--- src/rtl/axis_pkg.sv ---
// Shared types and helpers for the AXI-stream packet arbiter/mux.
// Holds the arbiter FSM state encoding and the round-robin search used by
// axis_rr_arbiter so that other multi-master blocks can share the same policy.
package axis_pkg;

    typedef enum logic {
        IDLE   = 1'b0,
        LOCKED = 1'b1
    } arb_state_t;

    // Widest request vector the round-robin search supports.
    localparam int RR_MAX_REQ = 64;

    // Index of the first set request at or after 'start', wrapping at 'n'.
    // Returns -1 when no request is set.
    function automatic int rr_next_index(input logic [RR_MAX_REQ-1:0] req,
                                         input int                    n,
                                         input int                    start);
        int idx;
        int pick;
        pick = -1;
        for (int k = 0; k < RR_MAX_REQ; k++) begin
            if (k < n) begin
                idx = start + k;
                if (idx >= n) begin
                    idx = idx - n;
                end
                if (pick < 0 && req[idx]) begin
                    pick = idx;
                end
            end
        end
        return pick;
    endfunction

endpackage

--- src/rtl/axis_rr_arbiter.sv ---
// Combinational round-robin arbiter.
// start_idx is the round-robin pointer: the requester searched first, i.e. one
// past the last granted index. Produces a one-hot grant plus its binary index.
module axis_rr_arbiter
    import axis_pkg::*;
#(
    parameter int NUM_REQ = 2,
    parameter int IDX_W   = (NUM_REQ > 1) ? $clog2(NUM_REQ) : 1
) (
    input  logic [NUM_REQ-1:0] req,
    input  logic [IDX_W-1:0]   start_idx,
    output logic               gnt_vld,
    output logic [NUM_REQ-1:0] gnt_onehot,
    output logic [IDX_W-1:0]   gnt_idx
);

    int pick;

    // Search the request vector from the pointer upward with wrap.
    always_comb begin
        pick       = rr_next_index(RR_MAX_REQ'(req), NUM_REQ, int'(start_idx));
        gnt_vld    = (pick >= 0);
        gnt_idx    = '0;
        gnt_onehot = '0;
        if (pick >= 0) begin
            gnt_idx    = IDX_W'(pick);
            gnt_onehot = NUM_REQ'(1) << pick;
        end
    end

endmodule

--- src/rtl/axis_arbiter_mux.sv ---
// axis_arbiter_mux: merges NUM_STREAMS AXI-stream inputs onto one registered
// AXI-stream output with packet-granular round-robin arbitration.
// Optional feature macro: AXIS_ARBITER_MUX_TID_EN adds axis_o_tid, the source
// stream index of the beat currently held in the output register.
module axis_arbiter_mux
    import axis_pkg::*;
#(
    parameter int AXIS_BYTES  = 1,
    parameter int NUM_STREAMS = 2
) (
    input  logic                                clk,
    input  logic                                sreset,
    output logic [NUM_STREAMS-1:0]              axis_i_tready,
    input  logic [NUM_STREAMS-1:0]              axis_i_tvalid,
    input  logic [NUM_STREAMS-1:0]              axis_i_tlast,
    input  logic [NUM_STREAMS*AXIS_BYTES*8-1:0] axis_i_tdata,
    input  logic                                axis_o_tready,
    output logic                                axis_o_tvalid,
    output logic                                axis_o_tlast,
    output logic [AXIS_BYTES*8-1:0]             axis_o_tdata
`ifdef AXIS_ARBITER_MUX_TID_EN
    ,
    output logic [$clog2(NUM_STREAMS)-1:0]      axis_o_tid
`endif
);

    localparam int DW    = AXIS_BYTES * 8;
    localparam int IDX_W = $clog2(NUM_STREAMS);

    arb_state_t             state;
    logic [IDX_W-1:0]       grant;
    logic [NUM_STREAMS-1:0] grant_oh;
    logic [IDX_W-1:0]       rr_ptr;

    logic                   arb_vld;
    logic [NUM_STREAMS-1:0] arb_onehot;
    logic [IDX_W-1:0]       arb_idx;

    logic                   out_ready;
    logic                   in_hs;
    logic [DW-1:0]          sel_data;
    logic                   sel_last;

    axis_rr_arbiter #(
        .NUM_REQ (NUM_STREAMS),
        .IDX_W   (IDX_W)
    ) u_rr_arbiter (
        .req        (axis_i_tvalid),
        .start_idx  (rr_ptr),
        .gnt_vld    (arb_vld),
        .gnt_onehot (arb_onehot),
        .gnt_idx    (arb_idx)
    );

    // The output register can take a beat when empty or draining this cycle.
    assign out_ready = !axis_o_tvalid || axis_o_tready;
    assign sel_data  = axis_i_tdata[int'(grant)*DW +: DW];
    assign sel_last  = axis_i_tlast[grant];
    assign in_hs     = (state == LOCKED) && axis_i_tvalid[grant] && out_ready;

    // Only the granted input ever sees tready, and only while locked.
    always_comb begin
        axis_i_tready = '0;
        if (state == LOCKED && out_ready) begin
            axis_i_tready = grant_oh;
        end
    end

    // Arbitration FSM: pick a packet owner in IDLE, hold it until tlast is taken.
    always_ff @(posedge clk) begin
        if (sreset) begin
            state    <= IDLE;
            grant    <= '0;
            grant_oh <= '0;
            rr_ptr   <= '0;
        end else begin
            case (state)
                IDLE: begin
                    if (arb_vld) begin
                        grant    <= arb_idx;
                        grant_oh <= arb_onehot;
                        state    <= LOCKED;
                    end
                end
                LOCKED: begin
                    if (in_hs && sel_last) begin
                        state  <= IDLE;
                        rr_ptr <= (grant == IDX_W'(NUM_STREAMS - 1)) ? '0 : grant + 1'b1;
                    end
                end
                default: state <= IDLE;
            endcase
        end
    end

    // Output register: a load replaces the held beat, otherwise a sink accept empties it.
    always_ff @(posedge clk) begin
        if (sreset) begin
            axis_o_tvalid <= 1'b0;
            axis_o_tlast  <= 1'b0;
            axis_o_tdata  <= '0;
`ifdef AXIS_ARBITER_MUX_TID_EN
            axis_o_tid    <= '0;
`endif
        end else if (in_hs) begin
            axis_o_tvalid <= 1'b1;
            axis_o_tlast  <= sel_last;
            axis_o_tdata  <= sel_data;
`ifdef AXIS_ARBITER_MUX_TID_EN
            axis_o_tid    <= grant;
`endif
        end else if (axis_o_tready) begin
            axis_o_tvalid <= 1'b0;
        end
    end

endmodule

--- config.mk ---
export PLATFORM = ihp-sg13g2
export DESIGN_NAME = axis_arbiter_mux
export DESIGN_NICKNAME = d
export VERILOG_FILES = /design/src/rtl/axis_pkg.sv /design/src/rtl/axis_rr_arbiter.sv /design/src/rtl/axis_arbiter_mux.sv
export SDC_FILE = /design/constraint.sdc
export NUM_CORES = 1
export LEC_CHECK = 0
export ABC_AREA = 1
export BUFFER_PORTS_ARGS = -buffer_cell sg13g2_buf_2
export CAP_MARGIN = 25
export CORE_AREA = 18 18 81 84
export CTS_BUF_LIST = sg13g2_buf_8
export DETAILED_ROUTE_END_ITERATION = 8
export DIE_AREA = 0 0 99 102
export GPL_ROUTABILITY_DRIVEN = 0
export PLACE_DENSITY_LB_ADDON = 0.2
export SYNTH_ARGS = -nofsm -noshare
export SYNTH_HDL_FRONTEND = slang
export SYNTH_SLANG_ARGS = --single-unit
--- constraint.sdc ---
create_clock -name clk -period 0.85 [get_ports clk]
set_input_delay 0.0425 -clock clk [delete_from_list [all_inputs] [get_ports clk]]
set_output_delay 0.0425 -clock clk [all_outputs]
set_load 0.02 [all_outputs]
### Yosys cells after proc, flatten, opt, wreduce, memory -nomap -nowiden

Index checks and enable logic that the tools add are counted.

* $add $sub $neg: 4
* order comparisons: 7
* shifts and indexed selects: 2
* mux-type cells: 21
* bitwise gates (word level): 1
* reductions and logical operators: 10

Operator list (number)
* 2-to-1 mux 32 bit: 4
* less-than comparator 32 x 8 -> 1 bit, second input constant: 2
* >= comparator 32 x 1 -> 1 bit, second input constant: 1
* >= comparator 32 x 3 -> 1 bit, second input constant: 1
* less-than comparator 32 x 1 -> 1 bit, second input constant: 1
* << shifter 1 x 32 -> 2 bit, first input constant: 1
* subtractor 32 x 3 -> 32 bit, second input constant: 1
* variable part select 16 x 5 -> 8 bit: 1
* 2-to-1 mux 1 bit: 13
* binary-select mux 1 bit (select 6 bit): 2
* logical AND 1 bit: 5
* AND reduction 2 bit: 2
* subtractor 1 x 2 -> 3 bit, second input constant: 1
* adder 1 x 1 -> 2 bit, second input constant: 1
* >= comparator 1 x 2 -> 1 bit, second input constant: 1
* less-than comparator 1 x 2 -> 1 bit, second input constant: 1
* 2-to-1 mux 2 bit: 1
* case mux 1 bit (2 select lines): 1
* nonzero test 2 bit: 1
* adder 1 bit, second input constant: 1
* zero test 1 bit: 1
* logical OR 1 bit: 1
* inverter 1 bit: 1

* bits in registers: 15

### Logic depth before layout (Yosys ltp)

Gate-level depths: netlist of run 1.

* depth after elaboration: 12
* mapped depth: 8

### Modules after synthesis

A second synthesis of run 1 with hierarchy kept.

* cell total of the unflattened synthesis: 101
* area total of the unflattened synthesis: 1574.9 µm²

By module, submodules not included
* axis_arbiter_mux: instances 1, cells each 94, area an instance 1498.7 µm², sequential area each 734.8 µm²
* axis_rr_arbiter: instances 1, cells each 7, area an instance 76.2 µm², sequential area each 0.0 µm²

### Worst setup path after synthesis of run 1

Ideal clock, no wire load.

* path kind: reg-to-reg
* start: register grant
* end: register axis_o_tdata[0]
* arrival: 0.703 ns
* slack: 0.023 ns
* cell stages (with the launch flop): 8
* path buffers: 2
* clock period less this slack: 0.827 ns
* cells stage by stage: dfrbpq_1 -> buf_16 -> nand2_2 -> nand2_2 -> nand2_2 -> buf_8 -> a21oi_2 -> nor2_1

* longest elaborated chain between the ends: 4

Ends and longest elaborated chain
* start, declared: line axis_arbiter_mux.sv:31 `logic [IDX_W-1:0] grant;`
* start signal, assigned: line axis_arbiter_mux.sv:80 `grant <= arb_idx;`
* branches (longest 4 deep; another with variable part select 16 x 5 -> 8 bit)
* end signal, assigned: line axis_arbiter_mux.sv:108 `axis_o_tdata <= sel_data;`
* end, declared: line axis_arbiter_mux.sv:20 `output logic [AXIS_BYTES*8-1:0] axis_o_tdata`

Parallel ways; which one is timed is not known. The select of a mux whose other input is x is not followed.
A chain may end at the register's enable or synchronous reset.

### Worst setup path in the final report of run 1

* start: register grant
* end: register axis_o_tdata[7]

Same word-level chain as after synthesis.

==> impl_metrics.env, run 1 <==
export IMPL_path_delay_family="simple AND/OR/NAND/NOR gates"
export IMPL_port_buffers=34
export IMPL_grt_pass1_wl_mm=4.85
export IMPL_relSlewSlack_pct=94.1
export IMPL_start_util_pct=37.4
export IMPL_final_nets=183
export IMPL_numClockSinks=15
export IMPL_holdCritStartpoint="sreset"
export IMPL_worst_pin_slew_ns=0.148
export IMPL_drive_gt1_share_pct=37.7
export IMPL_clockBufferDepth=2
export IMPL_route_detailed_drc=0
export IMPL_ir_worst_vdd_mv=11.9
export IMPL_n_fill_cell=254
export IMPL_die_w_um=99
export IMPL_hold_class="primary input to register"
export IMPL_holdWs_ns=0.0918
export IMPL_dr_wl_metal3_mm=1.38
export IMPL_crit_buf_inv=1
export IMPL_clkTransAtPathRegs_ns=0.02
export IMPL_holdPathStages=2
export IMPL_min_period_over_period_pct=97.8
export IMPL_fmax_mhz=1200
export IMPL_netlist_instances=94
export IMPL_gr_total_overflow=0
export IMPL_die_h_um=102
export IMPL_crit_top_cell="nand2_2"
export IMPL_crit_path_end_kind="register"
export IMPL_first_pass_iters=3
export IMPL_wirelength_mm=3.07
export IMPL_drt_metal2_wl_mm=1.64
export IMPL_tap_cells=0
export IMPL_htreeDepth=2
export IMPL_reg2reg_depth=7
export IMPL_grtUsageTotal_pct=4.60
export IMPL_drtIter0Drc=22
export IMPL_crit_chain="nand2_2 -> nand2_2 -> nand2_2 -> buf_4 -> nor2_1 -> a21oi_2 -> nor2_1"
export IMPL_crit_required_ns=0.87
export IMPL_powerDensity_nw_per_um2=920
export IMPL_hold_viol=0
export IMPL_leakagePower_nw=129
export IMPL_rsz0062_at_grt="yes"
export IMPL_hpwl_mm=2.55
export IMPL_fin_util_pct=52.1
export IMPL_wl_metal4_um=55
export IMPL_yosys_warnings=1
export IMPL_slowest_stage="dfrbpq_2"
export IMPL_via_count=725
export IMPL_setup_viol=0
export IMPL_grt_max_degree=9
export IMPL_critPathMaxFanout=6
export IMPL_root_buffer="buf_8"
export IMPL_startpoint="grant$_SDFFE_PP0P_"
export IMPL_avgSynthCellArea_um2=16.0
export IMPL_routed_via_density=4.56
export IMPL_r2r_slack_ns=0.02
export IMPL_rr_startpoint="grant$_SDFFE_PP0P_"
export IMPL_drv_slew=0
export IMPL_cp_arrival_ns=0.85
export IMPL_regArea_um2=737
export IMPL_fin_skew_ns=0.00184
export IMPL_syn_cell_area_um2=1500
export IMPL_io_pins=35
export IMPL_ant_nets=0
export IMPL_clkLatencyLatePin_ns=0.14
export IMPL_grt_pass1_vias=779
export IMPL_max_stage_delay_ns=0.23
export IMPL_die_area_um2=10100
export IMPL_drv_fanout=0
export IMPL_path_depth=7
export IMPL_tritoncts="done"
export IMPL_ys_ff_latch=15
export IMPL_multiInputGateArea_um2=637
export IMPL_core_area_um2=4010
export IMPL_start_kind="register"
export IMPL_synthToLayoutAreaGrowth_pct=39.2
export IMPL_yosysSeqAreaShare_pct=49.0
export IMPL_status="completed"
export IMPL_ys_types=19
export IMPL_rows=17
export IMPL_antenna_cells=0
export IMPL_avgRoutedWirePerCell_um=19.3
export IMPL_min_period_ns=0.831
export IMPL_grt_antenna_before_repair=0
export IMPL_critPathKind="register to register"
export IMPL_cts_buffers=5
export IMPL_cap_violations=0
==> kinds of logic after synthesis <==
| group | Yosys count | share of synthesized area, % |
|---|---|---|
| DFF | 15 | 49.0 |
| AOI/OAI and AO/OA | 25 | 18.4 |
| other | 1 | 0.484 |
| and+or+nand+nor | 44 | 23.8 |
| buffers and inverters | 9 | 8.34 |
==> path summary, 6_finish.rpt <==
| path | endpoint |
|---|---|
| worst max-delay path | axis_o_tdata[7]$_SDFFE_PP0P_ |
| worst max register to register | axis_o_tdata[7]$_SDFFE_PP0P_ |
| worst min register to register | grant_oh[1]$_SDFFE_PP0P_ |
| worst min-delay path | rr_ptr$_SDFFE_PP0P_ |
==> metal layers <==
layer / GRT usage, % / vias up / share of wire (%)
Metal2: 11.4 / 287 / 53
Metal1: - / 430 / -
Metal5: 0 / - / 0
Metal3: 7.36 / 8 / 45
Metal4: 0 / 0 / 1.8
==> synth_stat cells <==
cell	n	area, µm²
inv_1	4	21.8
buf_2	1	9.07
nand2b_1	1	9.07
dfrbpq_1	15	735
tiehi	1	7.26
buf_8	1	23.6
or2_1	1	9.07
nor2b_1	8	72.6
inv_8	1	18.1
nor2_1	18	131
a21oi_1	15	136
buf_1	1	7.26
and2_1	2	18.1
o21ai_1	1	9.07
nand2_2	4	43.5
nand2_1	9	65.3
buf_16	1	45.4
a21oi_2	9	131
nand3_1	1	9.07
==> layout by cell type, fill, tap and decap left out, types with 2 or more instances in the layout <==
master / count
a21oi_1: 15
a21oi_2: 9
and2_1: 2
buf_1: 10
buf_2: 36
buf_4: 3
buf_8: 5
dfrbpq_1: 14
inv_1: 5
nand2_1: 9
nand2_2: 4
nor2_1: 17
nor2b_1: 8
tiehi: 15
==> area by class of cell <==
| cell class | instances | share of cell area [%] |
|---|---|---|
| Clock buffer | 5 | 5.65 |
| Clock inverter | 1 | 0.261 |
| Inverter | 5 | 1.91 |
| Multi-Input combinational cell | 69 | 30.5 |
| Sequential cell | 15 | 35.3 |
| Tie cell | 15 | 5.21 |
| Timing Repair Buffer | 49 | 21.2 |
==> worst register-to-register path, stage delays in order (launching register included) <==
cell	delay, ns
dfrbpq_2	0.23
nand2_2	0.06
nand2_2	0.05
nand2_2	0.09
buf_4	0.12
nor2_1	0.08
a21oi_2	0.04
nor2_1	0.05
==> per-stage QoR <==
| stage | TNS (ns) | total power, mW | setup slack, ns | instances | cell area (µm²) |
|---|---|---|---|---|---|
| floorplan | 0 | 1.20 | 0.0232 | 108 | 1600 |
| global placement | -0.0635 | 1.29 | -0.0111 | 152 | 1950 |
| detailed placement | -0.253 | 1.29 | -0.0409 | 152 | 1950 |
| CTS | 0 | 1.94 | 0.0101 | 158 | 2070 |
| global route | -0.519 | 2.02 | -0.0684 | 159 | 2090 |
| finish | 0 | 1.92 | 0.0186 | 159 | 2090 |
==> flip-flops by register name, indices dropped and copies added, names as in the netlist <==
signal,cells
axis_o_tdata,8
axis_o_tlast,1
axis_o_tvalid,1
grant,1
grant_oh,2
rr_ptr,1
state,1
==> where the power goes <==
| part | internal (mW) | total, mW | switching [mW] |
|---|---|---|---|
| combinational | 0.116 | 0.249 | 0.133 |
| clock | 0.435 | 0.635 | 0.200 |
| sequential | 1.02 | 1.04 | 0.0214 |
==> timing repair <==
item	CTS	global route
endpoints found under the setup margin	10	12
hold buffers	0	0
resized for setup	1	2
pin swaps	0	1
setup buffers	0	1
Power figures use the tool's default switching activity.
==> run 2: changes to the inputs <==
Settings changed: SYNTH_HIERARCHICAL set to 1.
==> impl_metrics.env, run 2 <==
export IMPL_wl_metal4_um=17
export IMPL_powerDensity_nw_per_um2=876
export IMPL_worst_pin_slew_ns=0.181
export IMPL_routed_via_density=4.64
export IMPL_drive_gt1_share_pct=46.1
export IMPL_relSlewSlack_pct=92.8
export IMPL_leakagePower_nw=120
export IMPL_crit_top_cell="nand2_2"
export IMPL_via_count=775
export IMPL_layout_commonest_cell="buf_2"
export IMPL_yosysTopAreaCell="dfrbpq_1"
export IMPL_crit_chain="nand2_2 -> nand2_2 -> nand2_2 -> buf_8 -> buf_1 -> a21oi_2 -> nor2_1"
export IMPL_crit_path_end_kind="register"
export IMPL_multiInputGateArea_um2=695
export IMPL_synth_compound_area_share_pct=20.5
export IMPL_rsz0062_at_grt="yes"
export IMPL_grt_pass1_wl_mm=4.73
export IMPL_netlist_instances=101
export IMPL_ys_types=20
export IMPL_clkLatencyLatePin_ns=0.13
export IMPL_critPathKind="register to register"
export IMPL_setup_ws_ns=-0.0259
export IMPL_final_cell_mix="buf_2 (38), tiehi (15), a21oi_1 (14), dfrbpq_1 (14), a21oi_2 (12)"
export IMPL_min_period_over_period_pct=103
export IMPL_start_kind="register"
export IMPL_yosys_top_cells_area="dfrbpq_1 (47%), a21oi_2 (10%), a21oi_1 (8.6%), nor2_1 (7.4%), nor2b_1 (4.6%)"
export IMPL_synthToLayoutAreaGrowth_pct=42.7
export IMPL_hpwl_mm=2.42
export IMPL_holdWs_ns=0.0658
export IMPL_gr_total_overflow=0
export IMPL_max_stage_delay_ns=0.24
export IMPL_drt_metal2_wl_mm=2.06
export IMPL_place_area_um2=2000
export IMPL_slowest_stage="dfrbpq_2"
export IMPL_violations="setup timing"
export IMPL_min_period_ns=0.876
export IMPL_synth_xor_area_share_pct=0
export IMPL_ys_flop_type="dfrbpq_1"
export IMPL_crit_required_ns=0.86
export IMPL_hold_viol=0
export IMPL_route_detailed_drc=0
export IMPL_numClockSinks=15
export IMPL_port_buffers=34
export IMPL_ys_ff_latch=15
export IMPL_setup_viol=4
export IMPL_io_pins=35
export IMPL_antenna_cells=0
export IMPL_n_fill_cell=256
export IMPL_grt_max_degree=9
export IMPL_rows=17
export IMPL_ir_worst_vdd_mv=7.16
export IMPL_crit_buf_inv=2
export IMPL_core_area_um2=4010
export IMPL_power_mw=1.97
export IMPL_drv_fanout=0
export IMPL_synthTopCellsByCount="nor2_1 (16), a21oi_1 (15), dfrbpq_1 (15), a21oi_2 (11)"
export IMPL_synth_comb_area_leader="simple AND/OR/NAND/NOR gates"
export IMPL_tritoncts="done"
export IMPL_dr_wl_metal3_mm=1.07
export IMPL_ant_nets=0
export IMPL_synth_top_area_share_pct=46.7
export IMPL_grt_antenna_before_repair=0
export IMPL_start_util_pct=39.3
export IMPL_syn_cell_area_um2=1570
export IMPL_yosysSeqAreaShare_pct=46.7
export IMPL_ctsHoldBuffers=0
export IMPL_avgRoutedWirePerCell_um=18.8
export IMPL_grtUsageTotal_pct=4.52
export IMPL_top_regs="axis_o_tdata (8), grant_oh (2)"
export IMPL_grt_pass1_vias=767
export IMPL_top_register="axis_o_tdata"
export IMPL_wirelength_mm=3.14
export IMPL_die_h_um=102
export IMPL_largest_register_ff_count=8
export IMPL_dp_slack_ns=-0.0390
export IMPL_instances_no_fill=167
export IMPL_clockBufferDepth=2
export IMPL_avgSynthCellArea_um2=15.6
export IMPL_stdcell_area_um2=2250
export IMPL_htreeDepth=2
export IMPL_fmax_mhz=1140
export IMPL_drtIter0Drc=35
export IMPL_muxShareOfSynthArea_pct=0
export IMPL_fin_util_pct=56.1
export IMPL_tap_cells=0
export IMPL_status="finished, violations left"
export IMPL_drv_slew=0
export IMPL_critPathMaxFanout=8
export IMPL_cp_arrival_ns=0.89
export IMPL_cts_buffers=5
export IMPL_numPlacedInstances=155
export IMPL_first_pass_iters=4
export IMPL_fin_skew_ns=0.000627
export IMPL_regArea_um2=737
export IMPL_cap_violations=0
export IMPL_timing_setup_tns_ns=-0.0602
export IMPL_hold_class="primary input to register"
export IMPL_clkTransAtPathRegs_ns=0.02
export IMPL_final_nets=191
export IMPL_path_delay_family="simple AND/OR/NAND/NOR gates"
export IMPL_yosys_warnings=4
export IMPL_synth_simple_gate_area_share_pct=21.4
export IMPL_root_buffer="buf_8"
export IMPL_die_area_um2=10100
export IMPL_synth_most_common_cell="nor2_1"
export IMPL_die_w_um=99
==> run 2: cell types whose count changed in the layout (fill, tap and decap cells not counted), moves of 2 or more <==
cell     delta
buf_4       -3
buf_8       +4
nor2_2      +7
nor2_1      -9
o21ai_1     +2
a21oi_2     +3
buf_2       +2
inv_4       +2
inv_1       +2
==> run 2: logic make-up after synthesis <==
| kind of cell | after synthesis |
|---|---|
| simple gates | 41 |
| other cells | 1 |
| flops | 15 |
| buf+inv | 15 |
| compound gates | 29 |
==> run 2: worst paths after layout <==
kind,cells past startpoint,slack [ns],to,start
setup / recovery,7,-0.03,axis_o_tdata[7]$_SDFFE_PP0P_,grant$_SDFFE_PP0P_
hold / removal,2,0.07,axis_o_tvalid$_SDFFE_PP0P_,sreset
setup reg to reg,7,-0.03,axis_o_tdata[7]$_SDFFE_PP0P_,grant$_SDFFE_PP0P_
hold reg to reg,2,0.28,grant_oh[1]$_SDFFE_PP0P_,grant_oh[1]$_SDFFE_PP0P_
==> run 2: layout make-up <==
class                   instances  share of cell area [%]
repair buffers                 51                    22.4
inverters                      10                    3.55
tie cells                      15                    4.84
clock buffers                   5                    5.25
multi-input cells              70                    30.9
flip-flops and latches         15                    32.8
clock inverters                 1                   0.242
==> run 2: metal layers <==
metal / GRT usage, % / vias up / share of wire [%]
Metal1: - / 451 / -
Metal2: 12.4 / 315 / 65
Metal3: 6.32 / 9 / 34
Metal4: 0 / 0 / 0.54
Metal5: 0 / - / 0
==> run 2: what timing repair did <==
| action | CTS | global route |
|---|---|---|
| endpoints found under the setup margin | 8 | 13 |
| setup buffers | 0 | 6 |
| pin swaps | 0 | 5 |
| resized for setup | 1 | 17 |
| hold endpoints to repair | 0 | 0 |
==> run 2: power breakdown <==
| part | total (mW) | internal, mW | switching (mW) |
|---|---|---|---|
| logic | 0.295 | 0.143 | 0.153 |
| clock network | 0.634 | 0.435 | 0.199 |
| registers | 1.04 | 1.02 | 0.0225 |
==> run 3: changes to the inputs <==
Settings changed: CTS_BUF_LIST sg13g2_buf_8 to sg13g2_buf_4 sg13g2_buf_8 sg13g2_buf_16.
==> impl_metrics.env, run 3 (same netlist as run 2, synthesis figures left out) <==
export IMPL_min_period_over_period_pct=103
export IMPL_ant_nets=0
export IMPL_ctsHoldBuffers=0
export IMPL_final_nets=195
export IMPL_setup_ws_ns=-0.0254
export IMPL_grt_antenna_before_repair=0
export IMPL_numPlacedInstances=155
export IMPL_powerDensity_nw_per_um2=768
export IMPL_rsz0062_at_grt="yes"
export IMPL_dp_slack_ns=-0.0390
export IMPL_tritoncts="done"
export IMPL_first_pass_iters=4
export IMPL_start_util_pct=39.3
export IMPL_critPathKind="register to register"
export IMPL_min_period_ns=0.875
export IMPL_ir_worst_vdd_mv=7.23
export IMPL_avgRoutedWirePerCell_um=18.4
export IMPL_drv_fanout=0
export IMPL_drive_gt1_share_pct=49.1
export IMPL_n_fill_cell=245
export IMPL_cap_violations=0
export IMPL_die_area_um2=10100
export IMPL_fmax_mhz=1140
export IMPL_cp_arrival_ns=0.94
export IMPL_timing_setup_tns_ns=-0.0978
export IMPL_leakagePower_nw=120
export IMPL_crit_required_ns=0.91
export IMPL_top_register="axis_o_tdata"
export IMPL_grtUsageTotal_pct=4.58
export IMPL_setup_viol=7
export IMPL_root_buffer="buf_4"
export IMPL_hold_class="primary input to register"
export IMPL_grt_pass1_wl_mm=4.77
export IMPL_holdWs_ns=0.0155
export IMPL_clkTransAtPathRegs_ns=0.04
export IMPL_port_buffers=34
export IMPL_clkLatencyLatePin_ns=0.18
export IMPL_grt_max_degree=9
export IMPL_die_h_um=102
export IMPL_relSlewSlack_pct=92.5
export IMPL_status="finished, violations left"
export IMPL_routed_via_density=4.56
export IMPL_holdPathStages=2
export IMPL_die_w_um=99
export IMPL_reg2reg_depth=7
export IMPL_critPathMaxFanout=8
export IMPL_wirelength_mm=3.15
export IMPL_io_pins=35
export IMPL_synthToLayoutAreaGrowth_pct=44.2
export IMPL_hpwl_mm=2.42
export IMPL_clockBufferDepth=2
export IMPL_layout_commonest_cell="buf_2"
export IMPL_hold_viol=0
export IMPL_instances_no_fill=171
export IMPL_crit_path_end_kind="register"
export IMPL_fin_skew_ns=0.00155
export IMPL_drv_slew=0
export IMPL_final_cell_mix="buf_2 (41), tiehi (15), a21oi_1 (14)"
export IMPL_htreeDepth=2
export IMPL_largest_register_ff_count=8
export IMPL_grt_pass1_vias=769
export IMPL_route_detailed_drc=0
export IMPL_top_regs="axis_o_tdata (8), grant_oh (2)"
export IMPL_via_count=779
export IMPL_rows=17
export IMPL_gr_total_overflow=0
export IMPL_cts_buffers=5
export IMPL_worst_pin_slew_ns=0.189
export IMPL_numClockSinks=15
export IMPL_drtIter0Drc=28
export IMPL_core_area_um2=4010
export IMPL_violations="setup timing"
export IMPL_start_kind="register"
export IMPL_tap_cells=0
export IMPL_antenna_cells=0
-- run 3: cell count changes in the layout (fill, tap and decap cells not counted), moves of 2 or more --
cell   delta
inv_2     +2
buf_2     +3
buf_4     +5
buf_8     -3
inv_1     -2
-- run 3: area by class of cell --
type / count / area [µm²] / share of cell area (%)
flip-flops and latches: 15 / 738 / 32.5
multi-input cells: 70 / 691 / 30.4
repair buffers: 55 / 572 / 25.2
tie cells: 15 / 109 / 4.79
inverters: 10 / 83.5 / 3.67
clock buffers: 5 / 72.6 / 3.19
clock inverters: 1 / 5.44 / 0.240
-- run 3: through the flow --
step	power, mW	util [%]	instance area [µm²]
floorplan	1.21	-	1680
global placement	1.30	50.0	2000
detailed placement	1.30	50.0	2000
CTS	1.70	51.9	2080
global route	1.83	56.7	2270
finish	1.75	56.7	2270
-- run 3: path summary, 6_finish.rpt --
path,to,slack (ns),start
setup / recovery,axis_o_tdata[7]$_SDFFE_PP0P_,-0.03,grant$_SDFFE_PP0P_
hold / removal,axis_o_tvalid$_SDFFE_PP0P_,0.02,sreset
setup reg to reg,axis_o_tdata[7]$_SDFFE_PP0P_,-0.03,grant$_SDFFE_PP0P_
hold reg to reg,grant_oh[1]$_SDFFE_PP0P_,0.29,grant_oh[1]$_SDFFE_PP0P_
-- run 3: per-layer routing --
metal | wire, µm | up-vias | GRT usage [%]
Metal1 | - | 459 | -
Metal2 | 2050 | 316 | 12.9
Metal3 | 1070 | 4 | 6.09
Metal4 | 26 | 0 | 0
Metal5 | 0 | - | 0
-- run 3: power by group --
| part | switching [mW] | internal (mW) |
|---|---|---|
| Clock | 0.173 | 0.219 |
| Sequential | 0.0230 | 1.02 |
| Combinational | 0.155 | 0.160 |
| Total | 0.350 | 1.39 |
-- run 3: repair_timing --
action | in CTS | in global routing
endpoints found under the hold margin | 0 | 0
pin swaps | 0 | 8
setup buffers | 0 | 10
cloned | 0 | 0
gates resized for setup | 1 | 26
setup endpoints to repair | 9 | 13
-- run 3: critical path, cell delays in order (launching register included) --
cell,delay [ns]
dfrbpq_2,0.25
nand2_2,0.08
nand2_2,0.04
nand2_2,0.10
buf_8,0.12
buf_2,0.08
a21oi_2,0.06
nor2_2,0.03
